The PDK used here is ASAP7 with modified .lib files: the timing, capacitance and power values were changed, while the .lef, .gds and wire RC files are unchanged. All results below are for the modified .lib, and differ from what the original PDK gives.

<file path="src/rtl/dbus_fabric_pkg.sv">
// Shared types and constants for the single-outstanding peripheral bus fabric.
package dbus_fabric_pkg;

  typedef enum logic [1:0] {
    IDLE = 2'd0,
    WAIT = 2'd1,
    RESP = 2'd2
  } type_dbus_fab_state_e;

  localparam int          DEF_VEC_W = 1024;
  localparam logic [63:0] DEF_BASE0 = 64'h0000_0000_9000_0000;
  localparam logic [63:0] DEF_STEP  = 64'h0000_0000_0001_0000;
  localparam logic [63:0] DEF_MASK  = 64'h0000_0000_FFFF_0000;

  function automatic int slot_idx_w(input int n);
    return (n > 2) ? $clog2(n) : 1;
  endfunction

  // Default map packs slot i at bits [i*aw +: aw]; the caller casts to its width.
  function automatic logic [DEF_VEC_W-1:0] def_peri_base(input int n, input int aw);
    logic [DEF_VEC_W-1:0] v;
    logic [63:0]          lim;
    v   = '0;
    lim = (64'd1 << aw) - 64'd1;
    for (int i = 0; i < n; i++) begin
      v = v | (DEF_VEC_W'((DEF_BASE0 + DEF_STEP * 64'(i)) & lim) << (i * aw));
    end
    return v;
  endfunction

  function automatic logic [DEF_VEC_W-1:0] def_peri_mask(input int n, input int aw);
    logic [DEF_VEC_W-1:0] v;
    logic [63:0]          lim;
    v   = '0;
    lim = (64'd1 << aw) - 64'd1;
    for (int i = 0; i < n; i++) begin
      v = v | (DEF_VEC_W'(DEF_MASK & lim) << (i * aw));
    end
    return v;
  endfunction

endpackage

</file>
<file path="src/rtl/dbus_addr_decoder.sv">
// Base/mask address decoder; overlapping windows resolve to the lowest slot index.
module dbus_addr_decoder
  import dbus_fabric_pkg::*;
#(
  parameter int NUM_PERI = 8,
  parameter int ADDR_W   = 32,
  parameter logic [NUM_PERI*ADDR_W-1:0] PERI_BASE =
    (NUM_PERI*ADDR_W)'(def_peri_base(NUM_PERI, ADDR_W)),
  parameter logic [NUM_PERI*ADDR_W-1:0] PERI_MASK =
    (NUM_PERI*ADDR_W)'(def_peri_mask(NUM_PERI, ADDR_W))
) (
  input  logic [ADDR_W-1:0]                 addr,
  output logic [NUM_PERI-1:0]               one_hot,
  output logic                              hit,
  output logic [slot_idx_w(NUM_PERI)-1:0]   idx
);

  localparam int IDX_W = slot_idx_w(NUM_PERI);

  logic [NUM_PERI-1:0] match;

  // Raw per-slot window match.
  always_comb begin
    match = '0;
    for (int i = 0; i < NUM_PERI; i++) begin
      match[i] = ((addr ^ PERI_BASE[i*ADDR_W +: ADDR_W]) & PERI_MASK[i*ADDR_W +: ADDR_W]) == '0;
    end
  end

  // Isolating the lowest set bit gives the priority winner directly.
  always_comb begin
    hit     = |match;
    one_hot = match & (~match + NUM_PERI'(1'b1));
    idx     = '0;
    for (int i = NUM_PERI - 1; i >= 0; i--) begin
      idx = match[i] ? IDX_W'(i) : idx;
    end
  end

endmodule

</file>
<file path="src/rtl/dbus_fabric_n.sv">
// LSU-to-N-peripheral bus fabric, one transaction in flight.
// Optional WAIT timeout is enabled by defining DBUS_TIMEOUT_EN.
module dbus_fabric_n
  import dbus_fabric_pkg::*;
#(
  parameter int NUM_PERI = 8,
  parameter int ADDR_W   = 32,
  parameter int DATA_W   = 32,
  parameter logic [NUM_PERI*ADDR_W-1:0] PERI_BASE =
    (NUM_PERI*ADDR_W)'(def_peri_base(NUM_PERI, ADDR_W)),
  parameter logic [NUM_PERI*ADDR_W-1:0] PERI_MASK =
    (NUM_PERI*ADDR_W)'(def_peri_mask(NUM_PERI, ADDR_W)),
  parameter int TIMEOUT_CYCLES = 64
) (
  input  logic                         clk,
  input  logic                         rst,
  input  logic                         req_i,
  input  logic [ADDR_W-1:0]            addr_i,
  input  logic                         w_en_i,
  input  logic [DATA_W-1:0]            w_data_i,
  input  logic [DATA_W/8-1:0]          byte_en_i,
  output logic                         ack_o,
  output logic [DATA_W-1:0]            r_data_o,
  output logic                         err_o,
  output logic [NUM_PERI-1:0]          peri_sel_o,
  output logic [ADDR_W-1:0]            peri_addr_o,
  output logic                         peri_w_en_o,
  output logic [DATA_W-1:0]            peri_w_data_o,
  output logic [DATA_W/8-1:0]          peri_byte_en_o,
  input  logic [NUM_PERI-1:0]          peri_ack_i,
  input  logic [NUM_PERI*DATA_W-1:0]   peri_r_data_i
);

  localparam int IDX_W = slot_idx_w(NUM_PERI);

  type_dbus_fab_state_e state, state_nxt;
  logic [NUM_PERI-1:0]  dec_one_hot, sel_nxt;
  logic                 dec_hit;
  logic [IDX_W-1:0]     dec_idx, slot_idx;
  logic                 ack_nxt, err_nxt, load, sel_ack, timeout_hit;
  logic [DATA_W-1:0]    rdata_nxt, sel_data;

  dbus_addr_decoder #(
    .NUM_PERI  (NUM_PERI),
    .ADDR_W    (ADDR_W),
    .PERI_BASE (PERI_BASE),
    .PERI_MASK (PERI_MASK)
  ) u_dec (
    .addr    (addr_i),
    .one_hot (dec_one_hot),
    .hit     (dec_hit),
    .idx     (dec_idx)
  );

  // Only the selected slot's ack counts; the rest are masked out.
  assign sel_ack  = |(peri_ack_i & peri_sel_o);
  assign sel_data = peri_r_data_i[slot_idx*DATA_W +: DATA_W];

`ifdef DBUS_TIMEOUT_EN
  localparam int CNT_W = (TIMEOUT_CYCLES > 1) ? $clog2(TIMEOUT_CYCLES) : 1;
  logic [CNT_W-1:0] wait_cnt;

  // Counts WAIT cycles; held at zero elsewhere so every WAIT entry starts fresh.
  always_ff @(posedge clk or posedge rst) begin
    if (rst) begin
      wait_cnt <= '0;
    end else if (state == WAIT) begin
      wait_cnt <= wait_cnt + CNT_W'(1);
    end else begin
      wait_cnt <= '0;
    end
  end

  assign timeout_hit = (wait_cnt == CNT_W'(TIMEOUT_CYCLES - 1));
`else
  assign timeout_hit = 1'b0;
`endif

  // Next-state and next-response logic.
  always_comb begin
    state_nxt = state;
    sel_nxt   = peri_sel_o;
    ack_nxt   = 1'b0;
    err_nxt   = 1'b0;
    rdata_nxt = '0;
    load      = 1'b0;
    case (state)
      IDLE: begin
        if (req_i) begin
          load = 1'b1;
          if (dec_hit) begin
            state_nxt = WAIT;
            sel_nxt   = dec_one_hot;
          end else begin
            state_nxt = RESP;
            ack_nxt   = 1'b1;
            err_nxt   = 1'b1;
          end
        end else begin
          state_nxt = IDLE;
        end
      end
      WAIT: begin
        // A real ack beats an expiring timeout in the same cycle.
        if (sel_ack) begin
          state_nxt = RESP;
          sel_nxt   = '0;
          ack_nxt   = 1'b1;
          rdata_nxt = peri_w_en_o ? '0 : sel_data;
        end else if (timeout_hit) begin
          state_nxt = RESP;
          sel_nxt   = '0;
          ack_nxt   = 1'b1;
          err_nxt   = 1'b1;
        end else begin
          state_nxt = WAIT;
        end
      end
      RESP: begin
        state_nxt = IDLE;
      end
      default: begin
        state_nxt = IDLE;
        sel_nxt   = '0;
      end
    endcase
  end

  // State, response and peripheral-side registers.
  always_ff @(posedge clk or posedge rst) begin
    if (rst) begin
      state          <= IDLE;
      peri_sel_o     <= '0;
      ack_o          <= 1'b0;
      err_o          <= 1'b0;
      r_data_o       <= '0;
      peri_addr_o    <= '0;
      peri_w_en_o    <= 1'b0;
      peri_w_data_o  <= '0;
      peri_byte_en_o <= '0;
      slot_idx       <= '0;
    end else begin
      state      <= state_nxt;
      peri_sel_o <= sel_nxt;
      ack_o      <= ack_nxt;
      err_o      <= err_nxt;
      r_data_o   <= rdata_nxt;
      if (load) begin
        peri_addr_o    <= addr_i;
        peri_w_en_o    <= w_en_i;
        peri_w_data_o  <= w_data_i;
        peri_byte_en_o <= byte_en_i;
        slot_idx       <= dec_idx;
      end
    end
  end

endmodule

</file>
<file path="config.mk">
export PLATFORM = asap7
export DESIGN_NAME = dbus_fabric_n
export DESIGN_NICKNAME = d
export VERILOG_FILES = /design/src/rtl/dbus_fabric_pkg.sv /design/src/rtl/dbus_addr_decoder.sv /design/src/rtl/dbus_fabric_n.sv
export SDC_FILE = /design/constraint.sdc
export NUM_CORES = 1
export LEC_CHECK = 0
export ABC_AREA = 1
export BC_NLDM_LIB_FILES = /design/modified/asap7sc7p5t_AO_RVT_FF_nldm_211120.lib /design/modified/asap7sc7p5t_INVBUF_RVT_FF_nldm_220122.lib /design/modified/asap7sc7p5t_OA_RVT_FF_nldm_211120.lib /design/modified/asap7sc7p5t_SIMPLE_RVT_FF_nldm_211120.lib /design/modified/asap7sc7p5t_SEQ_RVT_FF_nldm_220123.lib
export BUFFER_PORTS_ARGS = -buffer_cell BUFx4_ASAP7_75t_R
export CAP_MARGIN = 20
export CORE_AREA = 1 1 20.8 21
export CORNER = BC
export CTS_CLUSTER_SIZE = 30
export DETAILED_ROUTE_END_ITERATION = 12
export DIE_AREA = 0 0 21.8 22
export PLACE_DENSITY = 0.63
export SLEW_MARGIN = 5
export SYNTH_ARGS = -nofsm -noshare
export SYNTH_HDL_FRONTEND = slang
export SYNTH_SLANG_ARGS = --single-unit
</file>
<file path="constraint.sdc">
# times in ps, capacitances in fF
create_clock -name clk -period 330 [get_ports clk]
set_input_delay 66 -clock clk [delete_from_list [all_inputs] [get_ports clk]]
set_output_delay 66 -clock clk [all_outputs]
set_load 2 [all_outputs]
</file>
<file path="asap7_excerpts/config.mk">
# Excerpt of asap7/config.mk
# The design's config.mk overrides what is set with ?=.
export DONT_USE_CELLS          = *x1p*_ASAP7* *xp*_ASAP7*
export DONT_USE_CELLS          += SDF* ICG*
export IO_PLACER_H             ?= M4
export IO_PLACER_V             ?= M5
export MIN_ROUTING_LAYER       ?= M2
export MIN_CLK_ROUTING_LAYER   ?= M4
export MAX_ROUTING_LAYER       ?= M7
</file>
<file path="asap7_excerpts/tech.lef">
# Excerpt of asap7/lef/asap7_tech_1x_201209.lef
LAYER M2
  TYPE ROUTING ;
  DIRECTION HORIZONTAL ;
  WIDTH 0.018 ;
  PITCH 0.045 0.036 ;
END M2
LAYER M3
  TYPE ROUTING ;
  DIRECTION VERTICAL ;
  PITCH 0.036 ;
  WIDTH 0.018 ;
END M3
LAYER M4
  TYPE ROUTING ;
  DIRECTION HORIZONTAL ;
  PITCH 0.048 ;
  WIDTH 0.024 ;
END M4
LAYER M5
  TYPE ROUTING ;
  DIRECTION VERTICAL ;
  PITCH 0.048 ;
  WIDTH 0.024 ;
END M5
LAYER M6
  TYPE ROUTING ;
  DIRECTION HORIZONTAL ;
  PITCH 0.064 ;
  WIDTH 0.032 ;
END M6
LAYER M7
  TYPE ROUTING ;
  DIRECTION VERTICAL ;
  PITCH 0.064 ;
  WIDTH 0.032 ;
  TYPE ROUTING ;
  DIRECTION VERTICAL ;
END M7
# Excerpt of asap7/lef/asap7sc7p5t_28_R_1x_220121a.lef
SITE asap7sc7p5t
  CLASS CORE ;
  SIZE 0.054 BY 0.270 ;
END asap7sc7p5t
</file>
<file path="asap7_excerpts/setRC.tcl">
# Excerpt of asap7/setRC.tcl
# Resistance in kohm and capacitance in fF, per um of wire. Final timing uses extracted values instead.
set_layer_rc -layer M2 -resistance 4.62311E-02 -capacitance 1.84542E-01
set_layer_rc -layer M3 -resistance 3.63251E-02 -capacitance 1.53955E-01
set_layer_rc -layer M4 -resistance 2.03083E-02 -capacitance 1.89434E-01
set_layer_rc -layer M5 -resistance 1.93005E-02 -capacitance 1.71593E-01
set_layer_rc -layer M6 -resistance 1.18619E-02 -capacitance 1.76146E-01
set_layer_rc -layer M7 -resistance 1.25311E-02 -capacitance 1.47030E-01
set_wire_rc -signal -resistance 3.23151E-02 -capacitance 1.73323E-01
set_wire_rc -clock -resistance 5.13971E-02 -capacitance 1.44549E-01
</file>
<file path="asap7_excerpts/modified/cells.lib">
/* modified .lib (not the original values) */
/* An excerpt, not the whole library; the values are the modified ones that the flow read. Cells:
   for some kinds of gate, the type with the most total area after synthesis (run 1). Some cells of
   the worst setup path after layout (run 1) are included. Some of that path's arcs have their delay
   table, with only the index points near the path's slews and loads. Of an arc's conditions, only
   those that set its delay on the path are kept. Further tables are examples, with their first few
   index points only. Units and nominal conditions, the same in each file, are given once. Other
   cells, attributes and tables are omitted. */
/* /design/modified/asap7sc7p5t_AO_RVT_FF_nldm_211120.lib (modified) */
library (asap7sc7p5t_AO_RVT_FF_nldm_211120) {
  delay_model : table_lookup;
  capacitive_load_unit (1,ff);
  leakage_power_unit : "1pW";
  time_unit : "1ps";
  voltage_unit : "1V";
  nom_voltage : 0.77;
  lu_table_template (delay_template_7x7_x1) {
    variable_1 : input_net_transition;
    variable_2 : total_output_net_capacitance;
  }
  cell (AO21x1_ASAP7_75t_R) {
    area : 0.08748;
    leakage_power () {
      value : 83.6554;
    }
    pin (Y) {
      direction : output;
      function : "(A1 * A2) + (B)";
      max_capacitance : 46.08;
    }
    pin (A1) {
      direction : input;
      capacitance : 0.706809;
    }
    pin (A2) {
      direction : input;
      capacitance : 0.722957;
    }
    pin (B) {
      direction : input;
      capacitance : 0.723288;
    }
  }
  cell (AOI211x1_ASAP7_75t_R) {
    area : 0.17496;
    pin (Y) {
      direction : output;
      function : "(!A1 * !B * !C) + (!A2 * !B * !C)";
      max_capacitance : 46.08;
      timing () {
        related_pin : "A1";
        timing_sense : negative_unate;
        timing_type : combinational;
        cell_rise (delay_template_7x7_x1) {
          index_1 ("20, 40");
          index_2 ("0.72, 1.44, 2.88");
          values ( \
            "8.80416, 10.9429, 14.94", \
            "10.298, 12.7201, 17.1201" \
          );
        }
      }
    }
    pin (A1) {
      direction : input;
      capacitance : 1.04398;
    }
    pin (A2) {
      direction : input;
      capacitance : 1.13658;
    }
    pin (B) {
      direction : input;
      capacitance : 1.11158;
    }
    pin (C) {
      direction : input;
      capacitance : 1.20804;
    }
  }
}
/* /design/modified/asap7sc7p5t_INVBUF_RVT_FF_nldm_220122.lib (modified) */
library (asap7sc7p5t_INVBUF_RVT_FF_nldm_211120) {
  lu_table_template (delay_template_7x7_x1) {
    variable_1 : input_net_transition;
    variable_2 : total_output_net_capacitance;
  }
  cell (BUFx2_ASAP7_75t_R) {
    area : 0.0729;
    leakage_power () {
      value : 54.7965;
    }
    pin (Y) {
      direction : output;
      function : "A";
      max_capacitance : 92.16;
    }
    pin (A) {
      direction : input;
      capacitance : 0.467404;
    }
  }
  cell (BUFx6f_ASAP7_75t_R) {
    area : 0.1458;
    pin (Y) {
      direction : output;
      function : "A";
      max_capacitance : 184.32;
      timing () {
        related_pin : "A";
        timing_sense : positive_unate;
        timing_type : combinational;
        cell_rise (delay_template_7x7_x1) {
          index_1 ("20, 40, 80");
          index_2 ("23.04, 46.08, 92.16");
          values ( \
            "21.0408, 29.7113, 46.9328", \
            "24.0226, 32.7347, 49.9793", \
            "27.9379, 36.5449, 53.8769" \
          );
        }
      }
    }
    pin (A) {
      direction : input;
      capacitance : 1.07986;
    }
  }
  cell (INVx1_ASAP7_75t_R) {
    area : 0.04374;
    leakage_power () {
      value : 26.7453;
    }
    pin (Y) {
      direction : output;
      function : "!A";
      max_capacitance : 46.08;
      timing () {
        related_pin : "A";
        timing_sense : negative_unate;
        timing_type : combinational;
        cell_rise (delay_template_7x7_x1) {
          index_1 ("5, 10");
          index_2 ("0.72, 1.44");
          values ( \
            "6.641, 9.16615", \
            "8.53086, 11.3164" \
          );
        }
      }
    }
    pin (A) {
      direction : input;
      capacitance : 0.656367;
    }
  }
}
/* /design/modified/asap7sc7p5t_OA_RVT_FF_nldm_211120.lib (modified) */
library (asap7sc7p5t_OA_RVT_FF_nldm_211120) {
  lu_table_template (delay_template_7x7_x1) {
    variable_1 : input_net_transition;
    variable_2 : total_output_net_capacitance;
  }
  power_lut_template (power_template_7x7_x1) {
    variable_1 : input_transition_time;
    variable_2 : total_output_net_capacitance;
  }
  cell (OA21x2_ASAP7_75t_R) {
    area : 0.10206;
    leakage_power () {
      value : 93.5305;
    }
    pin (Y) {
      direction : output;
      function : "(A1 * B) + (A2 * B)";
      max_capacitance : 92.16;
      timing () {
        related_pin : "A1";
        timing_sense : positive_unate;
        timing_type : combinational;
        cell_rise (delay_template_7x7_x1) {
          index_1 ("160, 320");
          index_2 ("1.44, 2.88");
          values ( \
            "38.2374, 41.1943", \
            "47.4723, 50.8598" \
          );
        }
      }
      timing () {
        related_pin : "B";
        timing_sense : positive_unate;
        timing_type : combinational;
        when : "(A1 * !A2)";
        cell_rise (delay_template_7x7_x1) {
          index_1 ("10, 20");
          index_2 ("1.44, 2.88");
          values ( \
            "17.8242, 20.4755", \
            "19.6889, 22.3364" \
          );
        }
      }
      internal_power () {
        related_pin : "B";
        when : "(!A1 * A2)";
        rise_power (power_template_7x7_x1) {
          index_1 ("5, 10");
          index_2 ("1.44, 2.88, 5.76");
          values ( \
            "0.256476, 0.268345, 0.281571", \
            "0.249507, 0.260588, 0.274517" \
          );
        }
      }
    }
    pin (A1) {
      direction : input;
      capacitance : 0.599806;
    }
    pin (A2) {
      direction : input;
      capacitance : 0.629035;
    }
    pin (B) {
      direction : input;
      capacitance : 0.617231;
    }
  }
  cell (OAI21x1_ASAP7_75t_R) {
    area : 0.11664;
    pin (Y) {
      direction : output;
      function : "(!A1 * !A2) + (!B)";
      max_capacitance : 46.08;
      timing () {
        related_pin : "A1";
        timing_sense : negative_unate;
        timing_type : combinational;
        cell_fall (delay_template_7x7_x1) {
          index_1 ("10, 20");
          index_2 ("0.72, 1.44");
          values ( \
            "6.77032, 8.53144", \
            "7.86727, 9.86873" \
          );
        }
      }
    }
    pin (A1) {
      direction : input;
      capacitance : 1.20203;
    }
    pin (A2) {
      direction : input;
      capacitance : 1.04655;
    }
    pin (B) {
      direction : input;
      capacitance : 1.33752;
    }
  }
}
/* /design/modified/asap7sc7p5t_SIMPLE_RVT_FF_nldm_211120.lib (modified) */
library (asap7sc7p5t_SIMPLE_RVT_FF_nldm_250407) {
  lu_table_template (delay_template_7x7) {
    variable_1 : input_net_transition;
    variable_2 : total_output_net_capacitance;
  }
  power_lut_template (power_template_7x7) {
    variable_1 : input_transition_time;
    variable_2 : total_output_net_capacitance;
  }
  cell (AND4x1_ASAP7_75t_R) {
    area : 0.10206;
    cell_leakage_power : 36.5094;
    leakage_power () {
      value : 36.5094;
    }
    pin (Y) {
      direction : output;
      function : "(A * B * C * D)";
      max_capacitance : 46.08;
      timing () {
        related_pin : "A";
        timing_sense : positive_unate;
        timing_type : combinational;
        cell_rise (delay_template_7x7) {
          index_1 ("5, 10");
          index_2 ("0.72, 1.44, 2.88");
          values ( \
            "16.1792, 18.6317, 22.7486", \
            "17.1631, 19.6145, 23.7211" \
          );
        }
      }
    }
    pin (A) {
      direction : input;
      capacitance : 0.604983;
    }
    pin (B) {
      direction : input;
      capacitance : 0.56475;
    }
    pin (C) {
      direction : input;
      capacitance : 0.563142;
    }
    pin (D) {
      direction : input;
      capacitance : 0.579652;
    }
  }
  cell (NAND2x1_ASAP7_75t_R) {
    area : 0.08748;
    cell_leakage_power : 54.7671;
    leakage_power () {
      value : 54.7671;
    }
    pin (Y) {
      direction : output;
      function : "(!A) + (!B)";
      max_capacitance : 46.08;
      timing () {
        related_pin : "A";
        timing_sense : negative_unate;
        timing_type : combinational;
        cell_rise (delay_template_7x7) {
          index_1 ("5, 10, 20");
          index_2 ("0.72, 1.44, 2.88");
          values ( \
            "6.2815, 7.90333, 11.0559", \
            "7.60912, 9.24064, 12.4147", \
            "9.95838, 11.8996, 15.1988" \
          );
        }
      }
    }
    pin (A) {
      direction : input;
      capacitance : 1.1653;
    }
    pin (B) {
      direction : input;
      capacitance : 1.16699;
    }
  }
  cell (NOR2x1_ASAP7_75t_R) {
    area : 0.08748;
    cell_leakage_power : 38.0745;
    leakage_power () {
      value : 38.0745;
    }
    pin (Y) {
      direction : output;
      function : "(!A * !B)";
      max_capacitance : 46.08;
      timing () {
        related_pin : "A";
        timing_sense : negative_unate;
        timing_type : combinational;
        cell_rise (delay_template_7x7) {
          index_1 ("5, 10, 20");
          index_2 ("0.72, 1.44");
          values ( \
            "7.82545, 10.0042", \
            "9.23107, 11.4793", \
            "11.042, 13.7225" \
          );
        }
      }
      internal_power () {
        related_pin : "B";
        rise_power (power_template_7x7) {
          index_1 ("5, 10, 20");
          index_2 ("0.72, 1.44, 2.88");
          values ( \
            "0.775093, 0.793006, 0.807412", \
            "0.755178, 0.770033, 0.789609", \
            "0.751659, 0.759196, 0.771681" \
          );
        }
      }
    }
    pin (A) {
      direction : input;
      capacitance : 0.904235;
    }
    pin (B) {
      direction : input;
      capacitance : 0.916478;
    }
  }
  cell (OR3x1_ASAP7_75t_R) {
    area : 0.08748;
    cell_leakage_power : 71.3506;
    leakage_power () {
      value : 71.3506;
    }
    pin (Y) {
      direction : output;
      function : "(A) + (B) + (C)";
      max_capacitance : 46.08;
      timing () {
        related_pin : "A";
        timing_sense : positive_unate;
        timing_type : combinational;
        cell_rise (delay_template_7x7) {
          index_1 ("5, 10, 20");
          index_2 ("0.72, 1.44");
          values ( \
            "9.28654, 11.2215", \
            "10.5947, 12.5321", \
            "12.3816, 14.3469" \
          );
        }
      }
    }
    pin (A) {
      direction : input;
      capacitance : 0.581789;
    }
    pin (B) {
      direction : input;
      capacitance : 0.545736;
    }
    pin (C) {
      direction : input;
      capacitance : 0.575179;
    }
  }
  cell (TIEHIx1_ASAP7_75t_R) {
    area : 0.04374;
    cell_leakage_power : 1.13295;
    leakage_power () {
      value : 1.13295;
    }
    pin (H) {
      direction : output;
      function : "1";
    }
  }
}
/* /design/modified/asap7sc7p5t_SEQ_RVT_FF_nldm_220123.lib (modified) */
library (asap7sc7p5t_SEQ_RVT_FF_nldm_220123) {
  lu_table_template (delay_template_7x7) {
    variable_1 : input_net_transition;
    variable_2 : total_output_net_capacitance;
  }
  power_lut_template (passive_power_template_7x1) {
    variable_1 : input_transition_time;
  }
  cell (DFFASRHQNx1_ASAP7_75t_R) {
    area : 0.37908;
    leakage_power () {
      value : 198.298;
    }
    pin (QN) {
      direction : output;
      function : "IQN";
      max_capacitance : 46.08;
      timing () {
        related_pin : "CLK";
        timing_sense : non_unate;
        timing_type : rising_edge;
        cell_rise (delay_template_7x7) {
          index_1 ("5, 10, 20");
          index_2 ("2.88, 5.76");
          values ( \
            "33.3399, 40.308", \
            "34.44, 41.4068", \
            "36.3896, 43.3585" \
          );
        }
      }
    }
    pin (CLK) {
      direction : input;
      capacitance : 0.387427;
      internal_power () {
        when : "(!D * !RESETN * !SETN * !QN)";
        rise_power (passive_power_template_7x1) {
          index_1 ("5, 10, 20");
          values ( \
            "0.51513, 0.507676, 0.500457" \
          );
        }
      }
    }
    pin (D) {
      direction : input;
      capacitance : 0.48004;
    }
    pin (RESETN) {
      direction : input;
      capacitance : 0.61824;
    }
    pin (SETN) {
      direction : input;
      capacitance : 0.896634;
    }
    ff (IQN,IQNN) {
      clear : "!SETN";
      clocked_on : "CLK";
      next_state : "!D";
      preset : "!RESETN";
    }
  }
}
</file>
# results with the modified .lib
# Cells and area after synthesis (run 1), for the excerpt's cell types
# lib_cell count total_area_um2
set synth_cells_by_type {}
lappend synth_cells_by_type {DFFASRHQNx1 115 43.594}
lappend synth_cells_by_type {OA21x2 260 26.536}
lappend synth_cells_by_type {OAI21x1 73 8.515}
lappend synth_cells_by_type {NOR2x1 86 7.523}
lappend synth_cells_by_type {AO21x1 71 6.211}
lappend synth_cells_by_type {AOI211x1 32 5.599}
lappend synth_cells_by_type {BUFx2 71 5.176}
lappend synth_cells_by_type {INVx1 111 4.855}
lappend synth_cells_by_type {NAND2x1 30 2.624}
lappend synth_cells_by_type {AND4x1 7 0.714}
lappend synth_cells_by_type {BUFx6f 2 0.292}
lappend synth_cells_by_type {OR3x1 1 0.087}
lappend synth_cells_by_type {TIEHIx1 1 0.044}
lappend synth_cells_by_type {{other types (12)} 42 4.651}
lappend synth_cells_by_type {total 902 116.421}

# Cell delays on the worst setup path of the routed design (run 1)
# Extracted parasitics: loads include the wires, and delays are computed at the effective capacitance, not at the whole load.
dict set report layout_path_start {
  path_type {reg2reg}
  launch_clock_arrival_ps 45.4
}
# lib_cell pins edge_in_out wire_delay_in_ps input_transition_ps fanout load_fF cell_delay_ps
set layout_path_arcs {}
lappend layout_path_arcs {DFFASRHQNx1 CLK->QN rise->rise 0.0 8.0 3 4.44 37.3}
lappend layout_path_arcs {BUFx6f A->Y rise->rise 0.4 27.7 84 63.68 17.1}
lappend layout_path_arcs {OA21x2 A1->Y rise->rise 63.0 198.1 1 0.68 38.8}
lappend layout_path_arcs {OA21x2 B->Y rise->rise 0.1 11.4 1 1.60 18.3}
lappend layout_path_arcs {OAI21x1 A1->Y rise->fall 0.2 10.6 1 1.12 7.8}
lappend layout_path_arcs {AOI211x1 A1->Y fall->rise 0.1 25.6 1 0.63 8.9}
dict set report layout_path_end {
  t_arrival_ps 237.7
  required_time_ps 363.5
  setup_slack_ps 125.9
}

# results with the modified .lib
==> results.ini, run 1 <==
[floorplan]
start_util_pct=29.9
die-area_um2=480
die_w_um=21.8
core_region_area_um2=390
rows=73
io_pins=447
die_y_um=22

[pwr]
p_sw_share_pct=22.8
power_density_nw_per_um2=14800
pwr-share-comb_pct=39.7
p_seq_share_pct=27.2
p_clk_share_pct=33.1
peakVddDrop_v=0.00510
internal-power_uw=1970
p_sw_uw=581
p_leak_uw=0.0705

[clocking]
cts_max_path_buffers=2
path_clk_slew_ps=10
cts_tree=done
cts-resized-gates=0
clock_sinks=115
cts-root-buf=BUFx4
clk_latency_ps=46
cts-htree-levels=4
cts_hold_buffers=0
numCtsBuffers=17
cts_setup_buffers=0

[drt]
ant_nets=0
vias=10300
wl_m4_um=578
m2_length_um=1410
drt-initial-drc-count=211
viasPerCell=6.49
totalWireLength_um=3820
firstDrtPassIters=3
routedWlPerCell_um=2.41
wl_m3_um=1560
drc_errors=0

[global_routing]
grt_max_degree=85
grt_pass1_vias=9841
grt_pass1_wl_um=5620
grt_use_total_pct=9.43
grt_overflow=0

[yosys]
synth_warnings=1
synth_cell_types=25
netlist_area_um2=116
ys_seq_area_share_pct=37.4
ys_ff_latch=115
synthCells=902
avgSynthCellArea_um2=0.129

[sta]
setup_tns_ps=0
hold_viol_final=0
worstMarginPinSlew_ps=198
worst_clock_skew_ps=2.99
finalMaxSlewViolations=0
min_period_ps=204
slew_headroom_pct=38.1
rsz0062_at_grt=false
finalSetupViolCount=0
fmaxAchievable_ghz=4.90
fin_crit_sh_pct=61.9

[critical_path]
cpMostUsedCell=OA21x2
cp-end-kind=flip-flop
critical_path_arrival_ps=238
slowest_delay_ps=39
critPathRequiredTime_ps=364
start_kind=flip-flop
cp_max_fo=84
path_cells=BUFx6f > OA21x2 > OA21x2 > OAI21x1 > AOI211x1
criticalPathCategory=reg2reg
crit_slowest_cell=OA21x2

[place]
dp.cells=1552
routabilityCongestion=0.576
io_buffers=446
dpl_cell_area_um2=168
hpwl_um=2980

[layout]
diodes=0
finalInstanceArea_um2=172
instances_no_fill=1584
fillers=2040
drive_gt1_share_pct=54.8
nNetsFinal=1761
area_growth_pct=48.1
final_util_pct=44.3

[flow_run]
max-cap-violations=0

[status]
status=finished, final reports clean

[hold_path]
hp-class=in2reg

## critical path, delay by kind of cell, from the launching register on
kind	cells	cell delay [ps]
flip-flops	1	37
AO/OA/AOI/OAI	4	74
buffers and inverters	1	17
## routing by layer
layer	global-route usage [%]	vias to the layer above
M7	0	-
M6	0	0
M5	3.95	2
M4	6.72	232
M3	16.0	760
M2	20.3	5335
M1	-	3954
## power groups by stage
stage,logic (µW),clock network (µW),registers (µW)
2_1_floorplan,599,0,700
3_3_place_gp,1010,0,705
3_5_place_dp,1010,0,705
4_1_cts,1020,857,696
5_1_grt,1050,873,698
6_report,1010,845,695
## synthesized netlist by cell type
library cell	n	area share (%)
NOR2x1	86	6.5
AOI22x1	5	0.63
AND4x1	7	0.61
INVx6	1	0.10
OA21x2	260	23
AND3x1	3	0.23
NOR2x2	3	0.38
INVx1	111	4.2
AOI211x1	32	4.8
BUFx2	71	4.4
BUFx12f	1	0.23
DFFASRHQNx1	115	37
AND2x2	7	0.53
OAI21x1	73	7.3
NAND2x2	4	0.50
OR3x1	1	0.075
BUFx6f	2	0.25
AOI21x1	7	0.70
NAND2x1	30	2.3
INVx4	2	0.15
AND2x4	1	0.13
TIEHIx1	1	0.038
INVx3	3	0.19
INVx2	5	0.25
AO21x1	71	5.3
## final cells by class
type                            count  area (µm²)  area share (%)
Multi-Input combinational cell    590        61.5            35.7
Timing Repair Buffer              464        47.4            27.5
Sequential cell                   115        43.6            25.3
Inverter                          122        5.76            3.34
Tie cell                          115        5.03            2.92
Tap cell                          146        4.26            2.47
Clock buffer                       18        3.60            2.09
Clock inverter                     14        1.22           0.710
## placed cells by master, fill, tap and decap left out, types with 12 or more instances in the layout
cell	netlist	final
BUFx4	0	447
BUFx3	0	12
NAND2x1	30	30
AO21x1	71	71
AOI211x1	32	32
BUFx10	0	16
OA21x2	260	260
OAI21x1	73	73
NOR2x1	86	86
TIEHIx1	1	115
INVx1	111	106
DFFASRHQNx1	115	115
## through the flow
| stage | hold WS, ps | total power (µW) | setup WS (ps) |
|---|---|---|---|
| 2_1_floorplan | 38.8 | 1300 | 43.7 |
| 3_3_place_gp | 40.0 | 1720 | 118 |
| 3_5_place_dp | 39.9 | 1720 | 115 |
| 4_1_cts | 30.6 | 2570 | 136 |
| 5_1_grt | 29.4 | 2620 | 127 |
| 6_report | 32.9 | 2550 | 126 |
## worst paths after layout
kind	from	to	slack (ps)	cells past startpoint
setup / recovery	slot_idx[0]$_DFFE_PP0P_	r_data_o[4]$_DFF_PP0_	126	5
hold / removal	addr_i[14]	peri_addr_o[14]$_DFFE_PP0P_	33	2
setup reg to reg	slot_idx[0]$_DFFE_PP0P_	r_data_o[4]$_DFF_PP0_	126	5
hold reg to reg	peri_w_data_o[19]$_DFFE_PP0P_	peri_w_data_o[19]$_DFFE_PP0P_	40	2
max in group asynchronous	rst	peri_addr_o[4]$_DFFE_PP0P_	208	3
min in group asynchronous	rst	r_data_o[11]$_DFF_PP0_	55	2
## state kept, by name, summed over array words and instances (netlist names)
register        flops
ack_o               1
err_o               1
peri_addr_o        32
peri_byte_en_o      4
peri_sel_o          8
peri_w_data_o      32
peri_w_en_o         1
r_data_o           32
slot_idx            3
state               1
## cells by family (layout without fill, tap and decap cells)
| kind of cell | count (synthesis) | after routing | synth area share (%) |
|---|---|---|---|
| compound gates | 448 | 448 | 41.6 |
| buf+inv | 196 | 618 | 9.78 |
| flops | 115 | 115 | 37.4 |
| other cells | 1 | 115 | 0.0376 |
| simple gates | 142 | 142 | 11.2 |
(Power assumes the default switching activity.)
==> run 2, diff against run 1 <==
--- a/config.mk
+++ b/config.mk
@@ -14,7 +14,7 @@
 export CTS_CLUSTER_SIZE = 30
 export DETAILED_ROUTE_END_ITERATION = 12
 export DIE_AREA = 0 0 21.8 22
-export PLACE_DENSITY = 0.63
+export PLACE_DENSITY = 0.65
 export SLEW_MARGIN = 5
 export SYNTH_ARGS = -nofsm -noshare
 export SYNTH_HDL_FRONTEND = slang
==> constraint.sdc (replaced) <==
# times in ps, capacitances in fF
create_clock -name clk -period 172 [get_ports clk]
set_input_delay 34.4 -clock clk [delete_from_list [all_inputs] [get_ports clk]]
set_output_delay 34.4 -clock clk [all_outputs]
set_load 2 [all_outputs]
# results with the modified .lib
==> results.ini, run 2 (synthesized netlist as in run 1, its figures left out) <==
[drt]
drt-initial-drc-count=115  ; -45%
viasPerCell=6.36  ; -2.1%
firstDrtPassIters=4  ; +1
routedWlPerCell_um=2.32  ; -3.8%
drc_errors=0  ; unchanged
vias=10600  ; +3.3%
ant_nets=0  ; unchanged
totalWireLength_um=3870  ; +1.4%

[critical_path]
cp_max_fo=65  ; -23%
critical-path-top-delay-family=compound AO/OA/AOI/OAI gates
critical_path_arrival_ps=206  ; -32 ps
start_kind=flip-flop
crit_buf_inv=1  ; unchanged
crit_slowest_cell=DFFASRHQNx1
critPathRequiredTime_ps=206  ; -158 ps
r2r_setup_slack_ps=-0.5  ; -126 ps
slowest_delay_ps=33  ; -6 ps
criticalPathCategory=reg2reg
cp-end-kind=flip-flop
cpMostUsedCell=OA21x2
path_cells=BUFx10 > OA21x2 > OA21x2 > OAI21x1 > AOI211x1

[clocking]
cts-htree-levels=4  ; unchanged
clock_sinks=115  ; unchanged
clk_latency_ps=46  ; about the same
cts-root-buf=BUFx4
cts_tree=done
cts_max_path_buffers=2  ; unchanged
numCtsBuffers=17  ; unchanged
path_clk_slew_ps=8  ; -2 ps
cts_setup_buffers=0  ; unchanged

[pwr]
p_leak_uw=0.0745  ; +5.6%
peakVddDrop_v=0.0121  ; +140%
power_density_nw_per_um2=28700  ; +94%

[sta]
fmaxAchievable_ghz=5.80  ; +18%
worstMarginPinSlew_ps=135  ; -62.8 ps
hold_viol_final=0  ; unchanged
fin_crit_sh_pct=100  ; +38 points
worst_clock_skew_ps=2.69  ; -0.294 ps
layout_setup_ws_ps=-0.487  ; -126 ps
hold_ws_ps=4.13  ; -28.8 ps
slew_headroom_pct=57.7  ; +20 points
finalSetupViolCount=1  ; +1
finalMaxSlewViolations=0  ; unchanged
min_period_ps=172  ; -31.7 ps
rsz0062_at_grt=false

[floorplan]
die-area_um2=480  ; unchanged
die_w_um=21.8  ; unchanged
io_pins=447  ; unchanged
rows=73  ; unchanged
die_y_um=22  ; unchanged
start_util_pct=29.9  ; unchanged
core_region_area_um2=390  ; unchanged

[status]
failed_checks=negative setup slack
status=complete, but fails checks

[global_routing]
grt_overflow=0  ; unchanged
grt_max_degree=66  ; -22%
use_m2_pct=20.5  ; +0.18 points
grt_use_total_pct=9.74  ; +0.32 points
use_m4_pct=7.07  ; +0.35 points
gr-max-usage-layer=M2
grt_pass1_vias=10400  ; +5.4%
grt_util_m3_pct=17.0  ; +1.0 points
grt_pass1_wl_um=5820  ; +3.5%

[hold_path]
hp-class=in2reg

[place]
io_buffers=446  ; unchanged
routabilityCongestion=0.574  ; -0.33%
hpwl_um=3130  ; +5.1%

[layout]
final_cell_mix=BUFx4 (447), OA21x2 (260), DFFASRHQNx1 (115), TIEHIx1 (115), INVx1 (106)
reg_top3=peri_addr_o x32, peri_w_data_o x32, r_data_o x32
final_util_pct=46.3  ; +2.0 points
area_growth_pct=54.8
diodes=0  ; unchanged
drive_gt1_share_pct=57.4  ; +2.6 points
layout_commonest_cell=BUFx4
nNetsFinal=1848  ; +4.9%

[flow_run]
max-cap-violations=0  ; unchanged

-- run 2: path summary, 6_finish.rpt --
kind	endpoint	depth (start not counted)	from
max in group asynchronous	peri_addr_o[29]$_DFFE_PP0P_	3	rst
worst max register to register	r_data_o[3]$_DFF_PP0_	5	slot_idx[1]$_DFFE_PP0P_
worst max-delay path	r_data_o[3]$_DFF_PP0_	5	slot_idx[1]$_DFFE_PP0P_
worst min register to register	peri_addr_o[4]$_DFFE_PP0P_	2	peri_addr_o[4]$_DFFE_PP0P_
min in group asynchronous	peri_w_data_o[31]$_DFFE_PP0P_	2	rst
worst min-delay path	peri_w_data_o[26]$_DFFE_PP0P_	2	w_data_i[26]
-- run 2: per-layer routing --
layer  routed length, µm  vias up
M3                  1610      772
M1                     -     4128
M6                     0        0
M4                   620      217
M2                  1400     5501
M7                     0        -
M5                   239        4
-- run 2: layout make-up --
class / count / area [µm²]
Fill cell: 1962 / 209
Multi-Input combinational cell: 590 / 61.5
Timing Repair Buffer: 551 / 55.0
Sequential cell: 115 / 43.6
Inverter: 122 / 5.76
Tie cell: 115 / 5.03
Clock buffer: 23 / 4.43
Tap cell: 146 / 4.26
Clock inverter: 9 / 0.685
-- run 2: report_power, final --
group	internal (µW)	switching, µW
registers	1270	59.8
clock network	1390	380
logic	1430	639
-- run 2: repair_timing --
item / 4_1_cts / 5_1_grt
endpoints found under the hold margin: 49 / 7
gates resized for setup: 0 / 2
hold buffers: 49 / 7
endpoints found under the setup margin: 0 / 1
-- run 2: per-stage QoR --
stage	total power (µW)	worst slack, ps	TNS (ps)	std cells	instance area (µm²)
after detailed placement	3370	3.22	0	1583	171
after floorplan	2490	16.7	0	1016	121
final	5170	-0.487	-0.487	1671	180
after CTS	5190	13.3	0	1664	180
after global routing	5300	3.06	0	1671	180
after global placement	3360	5.63	0	1583	171
==> run 3, diff against run 2 <==
--- a/config.mk
+++ b/config.mk
@@ -15,6 +15,7 @@
 export DETAILED_ROUTE_END_ITERATION = 12
 export DIE_AREA = 0 0 21.8 22
 export PLACE_DENSITY = 0.65
+export RECOVER_POWER = 100
 export SLEW_MARGIN = 5
 export SYNTH_ARGS = -nofsm -noshare
 export SYNTH_HDL_FRONTEND = slang
# results with the modified .lib
==> results.ini, run 3 (synthesized netlist as in run 1, its figures left out) <==
[status]
status=complete, but fails checks
failed_checks=negative setup slack

[drt]
routedWlPerCell_um=2.32  ; +0.10%
ant_nets=0  ; unchanged
vias=10600  ; -0.066%
totalWireLength_um=3880  ; +0.10%
wl_m3_um=1620  ; +0.62%
wl_m4_um=621  ; +0.16%
firstDrtPassIters=4  ; unchanged
drc_errors=0  ; unchanged
m2_length_um=1390  ; -0.50%
viasPerCell=6.35  ; about the same
drt-initial-drc-count=164  ; +43%

[clocking]
numCtsBuffers=17  ; unchanged
cts-root-buf=BUFx4
cts-htree-levels=4  ; unchanged
cts_tree=done
path_clk_slew_ps=8  ; about the same
clock_sinks=115  ; unchanged
cts_max_path_buffers=2  ; unchanged
cts_setup_buffers=0  ; unchanged
clk_latency_ps=46  ; about the same

[critical_path]
criticalPathCategory=reg2reg
start_kind=flip-flop
critPathRequiredTime_ps=206  ; about the same
cp_max_fo=65  ; unchanged
critical_path_arrival_ps=206  ; about the same
cp-end-kind=flip-flop

[layout]
final_cell_mix=BUFx4 (447), OA21x2 (260), INVx1 (116)
area_growth_pct=54.2
layout_commonest_cell=BUFx4
nNetsFinal=1848  ; unchanged
instances_no_fill=1671  ; unchanged
drive_gt1_share_pct=56.7  ; -0.72 points
diodes=0  ; unchanged
reg_top3=peri_addr_o x32, peri_w_data_o x32, r_data_o x32

[global_routing]
grt_max_degree=66  ; unchanged
grt_overflow=0  ; unchanged
grt_pass1_vias=10400  ; unchanged
grt_use_total_pct=9.74  ; unchanged
grt_pass1_wl_um=5820  ; unchanged

[sta]
finalMaxSlewViolations=0  ; unchanged
finalSetupViolCount=1  ; unchanged
worst_clock_skew_ps=2.65  ; -0.0451 ps
worstMarginPinSlew_ps=165  ; +29.2 ps
hold_viol_final=0  ; unchanged
fmaxAchievable_ghz=5.80  ; +0.12%
slew_headroom_pct=48.6  ; -9.1 points
fin_crit_sh_pct=100  ; -0.12 points
rsz0062_at_grt=false
min_period_ps=172  ; -0.201 ps
layout_setup_ws_ps=-0.286  ; +0.201 ps

[floorplan]
start_util_pct=29.9  ; unchanged
core_region_area_um2=390  ; unchanged
rows=73  ; unchanged
io_pins=447  ; unchanged
die_w_um=21.8  ; unchanged
die_y_um=22  ; unchanged
die-area_um2=480  ; unchanged

[pwr]
finalPower_uw=5160  ; -0.24%
peakVddDrop_v=0.0121  ; about the same
power_density_nw_per_um2=28700  ; +0.19%
p_leak_uw=0.0738  ; -0.88%

[place]
pre_cts_slack_ps=3.22  ; unchanged
io_buffers=446  ; unchanged
routabilityCongestion=0.574  ; unchanged
hpwl_um=3130  ; unchanged
dp.cells=1583  ; unchanged

[flow_run]
max-cap-violations=0  ; unchanged

[hold_path]
hp-class=in2reg

## run 3: changes by cell type in the layout (fill, tap and decap cells not counted), moves of 5 or more
| cell | delta |
|---|---|
| BUFx2 | +10 |
| INVx2 | -5 |
| BUFx6f | -5 |
| INVx3 | -5 |
| INVx1 | +10 |
| BUFx3 | -5 |
## run 3: timing repair
action / in CTS / in global routing
setup endpoints to repair: 0 / 1
gates resized for setup: 0 / 2
endpoints found under the hold margin: 49 / 7
hold buffers: 49 / 7
## run 3: worst paths after layout
| path | startpoint | to | slack (ps) | depth (start not counted) |
|---|---|---|---|---|
| max | slot_idx[1]$_DFFE_PP0P_ | r_data_o[3]$_DFF_PP0_ | -0.3 | 5 |
| min | w_data_i[26] | peri_w_data_o[26]$_DFFE_PP0P_ | 4 | 2 |
| max reg2reg | slot_idx[1]$_DFFE_PP0P_ | r_data_o[3]$_DFF_PP0_ | -0.3 | 5 |
| min reg2reg | peri_byte_en_o[3]$_DFFE_PP0P_ | peri_byte_en_o[3]$_DFFE_PP0P_ | 40 | 2 |
| max in group asynchronous | rst | peri_sel_o[2]$_DFFE_PP0P_ | 48 | 3 |
| min in group asynchronous | rst | peri_w_data_o[31]$_DFFE_PP0P_ | 42 | 2 |
## run 3: area by class of cell
cell class,count,area [µm²]
clock inverters,9,0.685
inverters,122,5.54
multi-input cells,590,61.4
tie cells,115,5.03
well taps,146,4.26
flip-flops and latches,115,43.6
repair buffers,551,54.6
clock buffers,23,4.43
fillers,1975,210
## run 3: critical path, stage by stage, from the launching register on
cell and delay (ps):
DFFASRHQNx1 33, BUFx10 19, OA21x2 29, OA21x2 17, OAI21x1 9, AOI211x1 8
## run 3: metrics by stage
step                      area, µm²  util [%]  hold slack [ps]  setup TNS [ps]
after floorplan                 121         -             36.1               0
after CTS                       180      46.1           0.0208               0
after global placement          171      43.9             39.4               0
after detailed placement        171      43.9             39.6               0
after global routing            179      46.1           0.0601               0
final                           179      46.1             4.12          -0.286
## run 3: per-layer routing
layer  up-vias  GRT usage (%)  share of wire [%]
M1        4128              -                  -
M2        5507           20.5                 36
M3         765           17.0                 42
M4         213           7.07                 16
M5           2           3.84                6.2
M6           0              0                  0
M7           -              0                  0
## run 3: power breakdown
part / switching (µW) / internal (µW)
Combinational: 638 / 1420
Clock: 380 / 1390
Sequential: 59.1 / 1270
